==> src/rtl/ib_up_link_arbiter.sv <==
// Packet-atomic round-robin merge of PORTS IB_UP transmit streams onto one link.
// Zero-latency mux; grant locks from the SOP transfer to the owner's EOP transfer.
module ib_up_link_arbiter #(
  parameter int PORTS      = 4,
  parameter int DATA_WIDTH = 64
) (
  input  logic                          clk,
  input  logic                          reset_n,
  input  logic [PORTS*DATA_WIDTH-1:0]   in_data,
  input  logic [PORTS-1:0]              in_sop_n,
  input  logic [PORTS-1:0]              in_eop_n,
  input  logic [PORTS-1:0]              in_src_rdy_n,
  output logic [PORTS-1:0]              in_dst_rdy_n,
  output logic [DATA_WIDTH-1:0]         out_data,
  output logic                          out_sop_n,
  output logic                          out_eop_n,
  output logic                          out_src_rdy_n,
  input  logic                          out_dst_rdy_n,
  output logic                          busy,
  output logic [$clog2(PORTS)-1:0]      owner
);

  localparam int PW = $clog2(PORTS);

  typedef enum logic {IDLE = 1'b0, LOCKED = 1'b1} state_t;

  state_t          state;
  logic [PW-1:0]   rr_ptr;
  logic [PW-1:0]   owner_q;
  logic [PW-1:0]   sel_idle;
  logic [PW-1:0]   sel;
  logic            found;
  logic            active;
  logic            xfer;
  logic [PORTS-1:0] req;

  function automatic logic [PW-1:0] next_port(input logic [PW-1:0] p);
    // Explicit wrap so non-power-of-2 port counts never reach an unused index.
    return (p == PW'(PORTS - 1)) ? '0 : p + 1'b1;
  endfunction

  assign req = ~in_src_rdy_n & ~in_sop_n;

  always_comb begin
    int idx;
    found    = 1'b0;
    sel_idle = '0;
    idx      = 0;
    for (int k = 0; k < PORTS; k++) begin
      idx = int'(rr_ptr) + k;
      if (idx >= PORTS) idx = idx - PORTS;
      if (!found && req[idx]) begin
        found    = 1'b1;
        sel_idle = PW'(idx);
      end
    end
  end

  assign sel    = (state == LOCKED) ? owner_q : sel_idle;
  assign active = reset_n && ((state == LOCKED) || found);

  always_comb begin
    out_data      = '0;
    out_sop_n     = 1'b1;
    out_eop_n     = 1'b1;
    out_src_rdy_n = 1'b1;
    in_dst_rdy_n  = '1;
    if (active) begin
      out_data          = in_data[sel*DATA_WIDTH +: DATA_WIDTH];
      out_sop_n         = in_sop_n[sel];
      out_eop_n         = in_eop_n[sel];
      out_src_rdy_n     = in_src_rdy_n[sel];
      in_dst_rdy_n[sel] = out_dst_rdy_n;
    end
  end

  assign xfer  = !out_src_rdy_n && !out_dst_rdy_n;
  assign busy  = (state == LOCKED);
  assign owner = reset_n ? sel : '0;

  always_ff @(posedge clk or negedge reset_n) begin
    if (!reset_n) begin
      state   <= IDLE;
      rr_ptr  <= '0;
      owner_q <= '0;
    end else begin
      case (state)
        IDLE: if (xfer) begin
          if (out_eop_n) begin
            state   <= LOCKED;
            owner_q <= sel;
          end else begin
            rr_ptr <= next_port(sel);
          end
        end
        LOCKED: if (xfer && !out_eop_n) begin
          state  <= IDLE;
          rr_ptr <= next_port(owner_q);
        end
        default: state <= IDLE;
      endcase
    end
  end

endmodule
==> config.mk <==
export PLATFORM = asap7
export DESIGN_NAME = ib_up_link_arbiter
export DESIGN_NICKNAME = d
export VERILOG_FILES = /design/src/rtl/ib_up_link_arbiter.sv
export SDC_FILE = /design/constraint.sdc
export NUM_CORES = 1
export LEC_CHECK = 0
export ABC_AREA = 1
export BUFFER_PORTS_ARGS = -buffer_cell BUFx2_ASAP7_75t_R
export CAP_MARGIN = 25
export CORE_MARGIN = 1.5
export CORE_UTILIZATION = 35
export CORNER = BC
export CTS_BUF_LIST = BUFx4_ASAP7_75t_R
export DETAILED_ROUTE_END_ITERATION = 12
export PLACE_DENSITY = 0.8
export SLEW_MARGIN = 0
export SYNTH_ARGS = -nofsm -noshare
export SYNTH_HDL_FRONTEND = slang
export SYNTH_SLANG_ARGS = --single-unit
==> constraint.sdc <==
# times in ps, capacitances in fF
create_clock -name clk -period 290 [get_ports clk]
set_clock_uncertainty 5 [all_clocks]
set_input_delay 14.5 -clock clk [delete_from_list [all_inputs] [get_ports clk]]
set_output_delay 14.5 -clock clk [all_outputs]
set_load 2 [all_outputs]
Word level (Yosys, flattened, before mapping)
Index checks and enable logic that the tools add are counted.
{ "totals": {"reg_bits": 5, "in_bits": 271} }
{ "op_classes": {"addsub": 9, "n_lt_le_gt_ge": 10, "eq_ne": 5, "shift": 1, "n_mux": 49, "bitwise": 6, "reduce_logical": 16} }
{ "op_table": {"columns": ["operator", "n"], "rows": [
  ["256-bit by 9-bit variable part select with 64-bit output", 1],
  ["32-bit by 4-bit < comparator with 1-bit output, second input constant", 4],
  ["32-bit two-way mux", 4],
  ["64-bit two-way mux", 1],
  ["1-bit two-way mux", 22],
  ["2-bit two-way mux", 11],
  ["1-bit binary-select mux with 2-bit select", 7],
  ["4-bit inverter", 3],
  ["3-bit by 3-bit subtractor with 4-bit output, second input constant", 3],
  ["3-bit >= comparator, second input constant", 3],
  ["1-bit logical AND", 7],
  ["2-bit by 2-bit adder with 3-bit output, second input constant", 2],
  ["1-bit logical NOT", 6],
  ["3-bit AND reduction", 2],
  ["2-bit by 1-bit adder with 2-bit output, second input constant", 2],
  ["4-bit bitwise AND", 1],
  ["2-bit == test, second input constant", 2],
  ["4-bit two-way mux", 1],
  ["2-bit != test, second input constant", 2],
  ["4-bit bitwise OR", 1],
  ["2-bit case mux with 2 select lines", 1],
  ["2-bit by 3-bit subtractor with 4-bit output, second input constant", 1],
  ["2-bit by 1-bit adder with 3-bit output, second input constant", 1],
  ["2-bit by 3-bit >= comparator with 1-bit output, second input constant", 1],
  ["7 further kinds", 7]
]} }

Depth between registers and ports, before layout
Gate-level depths: netlist of run 1.
{ "logic_depth": {"word_depth": 24, "depth_mapped": 15, "depth_no_buf": 14} }

Worst setup path before layout of run 1
OpenSTA, ideal clock, no wires.
{ "synth_timing": {"path_type": "reg2out", "startpoint": "register rr_ptr[0]", "endpoint": "output port out_data[17]", "t_arrival_ps": 283.6, "slack_ps": -13.1, "path_stages_with_launch": 15, "path_buffers": 2, "path_cell_list": "DFFASRHQNx1 INVx2 OAI21x1 NAND2x1 NAND2x1 NAND2x1 NOR2x1 NAND2x1 NAND2x1 OAI21x1 NOR2x1 BUFx3 BUFx2 AO22x1 OA21x2"} }
{ "synth_via": {"elab_chain_cells": 18} }
{ "synth_rtl": {"columns": ["element", "line_no", "text"], "rows": [
  ["from (decl)", "28", "logic [PW-1:0] rr_ptr;"],
  ["from (signal assigned)", "93", "rr_ptr <= next_port(sel);"],
  ["from (signal assigned)", "98", "rr_ptr <= next_port(owner_q);"],
  ["parallel branches: the longest is 17 deep, another holds 3-bit by 3-bit subtractor with 4-bit output", null, null],
  ["64-bit two-way mux *", "68", "if (active) begin"],
  ["to (decl)", "14", "output logic [DATA_WIDTH-1:0] out_data,"]
]} }
Mark *: on every way between the ends. The select of a mux whose other input is x is not followed.

Worst setup path after layout of run 1
{ "layout_timing": {"startpoint": "register rr_ptr[0]", "endpoint": "output port out_data[42]"} }
The elaborated chain is that of the path after synthesis.

==> metrics.cfg, run 1 <==
[yosys]
synth_warnings = 1
syn_inst = 373
synth_area_leaders = AO22x1, OA21x2, OAI21x1, NAND2x1, NOR2x1
synth.cells.most_frequent = AO22x1, OA21x2, NAND2x1, NOR2x1, OAI21x1
avgSynthCellArea_um2 = 0.114
synth_area_um2 = 42.5
synth_area_leader_cell = AO22x1
ys_types = 28
synthArstFlopShare_pct = 100
synth-seq-area-share_pct = 4.46
synth.most_common_cell = AO22x1
synthFlopType = DFFASRHQNx1
ys_ff_latch = 5
synth_top_area_share_pct = 39.5

[final_layout]
nFillCells = 574
diodes = 0
stdcell_count = 844
post-route-util_pct = 66.0
area_delta_synth_final_pct = 83.9
drive_gt1_share_pct = 71.9
layout.nets = 1036

[die]
io_pins = 345
coreArea_um2 = 118
rows = 40
start_util_pct = 35.9
die_w_um = 14.0
die_area_um2 = 197
die_y_um = 14.0

[worst_setup_path]
cp_data_arrival_time_ps = 328
critPathKind = register to output port
endpoint_kind = output port
crit_required_ps = 271
crit_fanout = 30
start_kind = register

[sta]
finalHoldViolCount = 0
tightest_slew_ps = 166
rsz0062_at_grt = true
final_max_slew_viol_count = 0
setup_slack_ps = -57.3
relSlewSlack_pct = 48.0
post-route-period-util_pct = 120
holdWs_ps = 8.21
period_minus_slack_ps = 347
setup_viol = 76
fmax_mhz = 2880

[placement]
place_inst = 809
dp_hpwl_mm = 1.89
io_buffer_count = 344
place.gp.congestion = 0.594
preCtsSetupSlack_ps = -12.6

[global_routing]
gr-usage-all-layers_pct = 12.5
grt_max_degree = 67
grt_pass1_vias = 5616
grt_pass1_wl_mm = 3.14
grt_overflow_total = 0

[clocking]
htree_levels = 1
clock_latency_ps = 34
clkTransAtPathRegs_ps = 8
cts_tree = done
cts.sinks = 5
cts_buffers = 3
root_buffer = BUFx4
clk_path_buf_depth = 2

[run_status]
outcome = finished with violations
violations = setup timing

[detailed_routing]
drc_errors = 0
route.m4.wl_um = 458
post_drt_wl_per_cell_um = 2.72
m2Wirelength_um = 674
first_pass_iters = 4
ant_nets = 0
vias_per_cell = 7.19
dr_wl_m3_um = 911
finalWirelength_mm = 2.29
detail_route.iter0.violations = 72
vias = 6066

[flow_run]
drv_cap = 0

[min_path]
timing.hold.worst.class = input port to asynchronous set/reset pin

==> worst max-delay path: stages (launching register included) <==
cell,delay (ps)
DFFASRHQNx1,50
BUFx6f,20
XOR2x2,29
OAI21x1,14
NAND2x2,15
AND3x4,21
NOR2x1,9
AOI21x1,24
NOR2x2,22
BUFx12f,19
AO22x1,24
OA21x2,17
BUFx2,16
==> cells in the final DEF (no fill, tap or decap) <==
cell           n
AOI22x1        2
NOR3x2         1
AND3x1         3
OA21x2        64
OR4x1          1
NOR2x2         6
BUFx6f        38
AND2x2         1
AND2x4         1
INVx1         17
INVx3          1
NAND2x1       23
AOI21x1       16
BUFx4f         2
NAND2x2        5
XNOR2x1        1
NAND3x2        2
AND3x4         1
BUFx3         76
OR2x2          2
XOR2x2         1
OR3x1          1
TIEHIx1        5
AO22x2        37
DFFASRHQNx1    5
AO21x1         1
BUFx12f        3
AO22x1        91
BUFx2        303
NOR2x1        23
OAI21x1       24
INVx2          1
NAND3x1        2
BUFx4          4
==> kinds of logic after synthesis <==
logic type | after synthesis | share of synthesized area, %
AO/OA/AOI/OAI | 235 | 66.8
XOR/XNOR | 2 | 0.789
buffers and inverters | 59 | 11.3
flip-flops | 5 | 4.46
other | 1 | 0.103
AND/OR/NAND/NOR | 71 | 16.6
==> layout make-up <==
type,count,area (um^2),area share [%]
Tie cell,5,0.219,0.280
Inverter,19,0.875,1.12
Sequential cell,5,1.90,2.42
Multi-Input combinational cell,309,37.1,47.5
Clock buffer,4,0.408,0.522
Tap cell,80,2.33,2.98
Timing Repair Buffer,422,35.3,45.2
==> final timing paths <==
path | endpoint | cells past startpoint | from | slack [ps]
max | out_data[42] | 12 | rr_ptr[0] | -57
min | owner_q[1] | 4 | reset_n | 8
max reg2reg | busy | 17 | rr_ptr[0] | -34
min reg2reg | owner_q[1] | 3 | owner_q[1] | 41
max in group asynchronous | rr_ptr[1] | 4 | reset_n | 261
min in group clk | owner_q[1] | 8 | in_eop_n[2] | 31
==> through the flow <==
| stage | cell area (um^2) | setup TNS (ps) |
|---|---|---|
| finish | 78.2 | -3785 |
| global route | 78.2 | -4540 |
| CTS | 73.1 | -3062 |
| detailed placement | 71.2 | -660 |
| floorplan | 43.0 | -595 |
| global placement | 71.2 | -444 |
==> flip-flops by register name (all words and copies together), names as in the netlist <==
signal   flops
owner_q      2
busy         1
rr_ptr       2
==> per-layer routing <==
metal | global-route usage (%) | up-vias | share of wire [%]
M1 | - | 2210 | -
M2 | 24.7 | 2988 | 29
M3 | 21.5 | 673 | 40
M4 | 8.76 | 195 | 20
M5 | 7.48 | 0 | 11
M6 | 0 | 0 | 0
M7 | 0 | - | 0
==> what timing repair did <==
| action | 4_1_cts | 5_1_grt |
|---|---|---|
| hold buffers | 3 | 0 |
| pin swaps | 10 | 59 |
| setup endpoints to repair | 76 | 77 |
| gates resized for setup | 27 | 116 |
| cloned | 1 | 8 |
| hold endpoints to repair | 5 | 0 |
| setup buffers | 5 | 17 |
Power of run 1 is left out: the tool's default activity adds up to more than one toggle a clock period on the data nets, which glitch-free logic cannot reach.
==> run 2: changes to the inputs <==
--- a/config.mk
+++ b/config.mk
@@ -13,8 +13,9 @@
 export CORNER = BC
 export CTS_BUF_LIST = BUFx4_ASAP7_75t_R
 export DETAILED_ROUTE_END_ITERATION = 12
-export PLACE_DENSITY = 0.8
+export PLACE_DENSITY = 0.85
 export SLEW_MARGIN = 0
 export SYNTH_ARGS = -nofsm -noshare
 export SYNTH_HDL_FRONTEND = slang
 export SYNTH_SLANG_ARGS = --single-unit
+export TNS_END_PERCENT = 10
==> run 2 against run 1 <==
Effect of this change: register-to-register slack improved by 13 ps; global-route usage down 0.36 points; non-clock buffer count fell by 22; the run still ends with setup timing unresolved; maximum frequency up 1.2%.
==> metrics.cfg, run 2 (synthesis results as in run 1) <==
[sta]
fmax_mhz = 2910
post-route-period-util_pct = 118
relSlewSlack_pct = 51.0
tightest_slew_ps = 157
setup_viol = 76
setup_slack_ps = -53.2
period_minus_slack_ps = 343
finalHoldViolCount = 0
final_max_slew_viol_count = 0
rsz0062_at_grt = true

[clocking]
cts_tree = done
clkTransAtPathRegs_ps = 8
clk_path_buf_depth = 2
htree_levels = 1
cts.sinks = 5
root_buffer = BUFx4
clock_latency_ps = 34
cts_buffers = 3

[worst_setup_path]
crit_fanout = 32
endpoint_kind = output port
critPathKind = register to output port
crit_required_ps = 271
start_kind = register
cp_data_arrival_time_ps = 324

[detailed_routing]
drc_errors = 0
vias_per_cell = 7.18
post_drt_wl_per_cell_um = 2.63
m2Wirelength_um = 644
vias = 5892
detail_route.iter0.violations = 94
route.m4.wl_um = 386
dr_wl_m3_um = 902
first_pass_iters = 3
finalWirelength_mm = 2.16
ant_nets = 0

[global_routing]
grt_overflow_total = 0
grt_pass1_vias = 5560
gr-usage-all-layers_pct = 12.2
grt_pass1_wl_mm = 3.08
grt_max_degree = 67

[final_layout]
layout.nets = 1013
diodes = 0
drive_gt1_share_pct = 66.7
stdcell_count = 821
area_delta_synth_final_pct = 72.1
final_cell_mix = BUFx2, AO22x1, OA21x2
final_common_cell = BUFx2

[placement]
io_buffer_count = 344
dp_hpwl_mm = 1.85
preCtsSetupSlack_ps = -16.7
place_inst = 803
place.gp.congestion = 0.584

[min_path]
timing.hold.worst.class = input port to asynchronous set/reset pin

[run_status]
outcome = finished with violations
violations = setup timing

[die]
coreArea_um2 = 118
die_w_um = 14.0
rows = 40
io_pins = 345
die_area_um2 = 197
start_util_pct = 35.9
die_y_um = 14.0

[flow_run]
drv_cap = 0

==> run 2: cell count changes in the layout (fill, tap and decap cells not counted), sizes merged <==
cell  before  now
BUF      426  404
NOR2      29   28
==> run 2: through the flow <==
step                      cell area [um^2]  util, %  setup TNS (ps)  hold WS [ps]
after global placement                70.3     59.4            -566          12.2
after global routing                  73.1     61.8           -4074          8.07
final                                 73.1     61.8           -3455          6.49
after floorplan                       42.8        -            -640         -7.40
after detailed placement              70.3     59.4            -939          12.7
after CTS                             72.5     61.2           -3041          6.14
==> run 2: worst max-delay path: stages (launching register included) <==
cell         delay [ps]
DFFASRHQNx1          47
BUFx6f               22
XOR2x2               30
OAI21x1              15
NAND2x2              14
AND3x4               22
NOR2x1               10
AOI21x1              20
NOR2x2               19
BUFx6f               21
AO22x1               25
OA21x2               18
BUFx2                16
==> run 2: path summary, 6_finish.rpt <==
check	startpoint	end	depth (start not counted)	slack (ps)
setup / recovery	rr_ptr[0]	out_data[6]	12	-53
hold / removal	reset_n	owner_q[1]	4	6
setup reg to reg	rr_ptr[0]	owner_q[1]	15	-21
hold reg to reg	owner_q[1]	owner_q[1]	3	44
max in group asynchronous	reset_n	busy	4	262
min in group clk	out_dst_rdy_n	busy	6	28
==> run 2: area by class of cell <==
class                           instances  area, um^2
Timing Repair Buffer                  400        31.3
Sequential cell                         5        1.90
Fill cell                             583        45.2
Multi-Input combinational cell        308        36.1
Inverter                               19       0.860
Clock buffer                            4       0.408
Tap cell                               80        2.33
Tie cell                                5       0.219
==> run 2: what timing repair did <==
action / 4_1_cts / 5_1_grt
hold buffers: 3 / 0
setup endpoints to repair: 76 / 78
gates resized for setup: 29 / 18
hold endpoints to repair: 5 / 0
setup buffers: 8 / 1
pin swaps: 17 / 13
gates cloned: 2 / 0
==> run 2: layer usage <==
metal	up-vias	track usage (%)	share of wire [%]
M1	2164	-	-
M2	2911	23.5	30
M3	617	22.8	42
M4	200	7.27	18
M5	0	6.51	10
M6	0	0	0
M7	-	0	0
Power of run 2 is left out for the same reason.
==> run 3: changes to the inputs <==
==> constraint.sdc (replaced) <==
# times in ps, capacitances in fF
create_clock -name clk -period 290 [get_ports clk]
set_clock_uncertainty 5 [all_clocks]
set_input_delay 14.5 -clock clk [delete_from_list [all_inputs] [get_ports clk]]
set_output_delay 14.5 -clock clk [all_outputs]
set_load 0.5 [all_outputs]
==> run 3 against run 2 <==
Effect of this change: sequential share of layout area hardly changed; the run still ends with setup timing unresolved; first-iteration DRC count decreased by 29%; hold slack got worse by 0.53 ps; flip-flop and latch count is the same; non-clock buffer count grew 3; die area unchanged; critical endpoint is now out_data[24]; routed wire length rose by 0.46%; global-route usage hardly changed; clock-buffer cell count shrank 1; cell area is 0.18% lower.
==> metrics.cfg, run 3 (synthesis results as in run 1) <==
[die]
die_y_um = 14.0
start_util_pct = 35.9
coreArea_um2 = 118
rows = 40
die_w_um = 14.0
io_pins = 345
die_area_um2 = 197

[detailed_routing]
vias = 5838
vias_per_cell = 7.08
detail_route.iter0.violations = 67
post_drt_wl_per_cell_um = 2.63
ant_nets = 0
finalWirelength_mm = 2.17
drc_errors = 0
first_pass_iters = 4

[final_layout]
diodes = 0
regArea_um2 = 1.90
layout.nets = 1016
stdcell_count = 824
nFillCells = 572
area_delta_synth_final_pct = 71.8
drive_gt1_share_pct = 66.3
multi_input_area_um2 = 36.1
final_cell_mix = BUFx2, AO22x1, OA21x2
final_common_cell = BUFx2

[clocking]
clk_path_buf_depth = 2
htree_levels = 1
clkTransAtPathRegs_ps = 9
root_buffer = BUFx4
clock_latency_ps = 34
cts_buffers = 3
cts.sinks = 5
cts_tree = done

[sta]
rsz0062_at_grt = true
finalHoldViolCount = 0
final_max_slew_viol_count = 0
fmax_mhz = 2930
period_minus_slack_ps = 341
tightest_slew_ps = 59.6
setup_slack_ps = -51.1
post-route-period-util_pct = 118
relSlewSlack_pct = 81.4
tns_ps = -3261
setup_viol = 77

[worst_setup_path]
start_kind = register
endpoint_kind = output port
crit_required_ps = 271
cp_data_arrival_time_ps = 322
crit_fanout = 45
critPathKind = register to output port

[global_routing]
grt_pass1_wl_mm = 3.08
grt_max_degree = 46
gr-usage-all-layers_pct = 12.2
grt_overflow_total = 0
grt_pass1_vias = 5483

[placement]
place_inst = 808
dp_hpwl_mm = 1.87
place.gp.congestion = 0.561
io_buffer_count = 344

[min_path]
timing.hold.worst.class = input port to asynchronous set/reset pin

[flow_run]
drv_cap = 0

[run_status]
violations = setup timing
outcome = finished with violations

==> run 3: worst paths after layout <==
path	cells after the start	slack (ps)	end	start
worst max-delay path	14	-51	out_data[24]	rr_ptr[0]
worst min-delay path	4	6	busy	reset_n
worst max register to register	15	-20	owner_q[1]	rr_ptr[0]
worst min register to register	3	42	owner_q[1]	owner_q[1]
max in group asynchronous	4	262	owner_q[1]	reset_n
min in group clk	6	23	rr_ptr[1]	in_eop_n[3]
==> run 3: cell type report <==
type	count	share of cell area, %
tap	80	3.19
inverter	19	1.18
multi-input combinational	308	49.4
clock inverter	1	0.0799
tie	5	0.300
timing repair buffer	403	42.8
sequential	5	2.60
clock buffer	3	0.419
==> run 3: layer usage <==
metal  up-vias  global-route usage [%]  wire [um]
M1        2171                       -          -
M2        2839                    23.8        652
M3         634                    23.3        905
M4         194                    6.99        382
M5           0                    5.95        227
M6           0                       0          0
M7           -                       0          0
==> run 3: through the flow <==
step                      area [um^2]  worst slack (ps)  utilization, %  hold WS [ps]
final                            73.0             -51.1            61.7          5.96
after global routing             73.0             -58.0            61.7          6.73
after CTS                        72.4             -45.3            61.1          5.38
after detailed placement         71.0             -13.4            60.0          12.8
after global placement           71.0             -8.95            60.0          11.7
after floorplan                  42.8             -10.1               -         -7.40
==> run 3: timing repair <==
action,in CTS,in global routing
resized for setup,10,9
pin swaps,10,8
setup buffers,4,4
setup endpoints to repair,76,77
hold buffers,3,0
cloned,0,1
hold endpoints to repair,5,0
==> run 3: critical path, stage by stage (launching register included) <==
cell,delay [ps]
DFFASRHQNx1,47
BUFx3,22
OAI21x1,16
NAND2x1,17
BUFx3,16
NOR2x1,8
OAI21x1,10
AND2x2,18
NAND2x1,8
OAI21x1,18
NOR2x1,16
BUFx10,24
AO22x1,26
OA21x2,17
BUFx2,13
Power of run 3 is left out for the same reason.
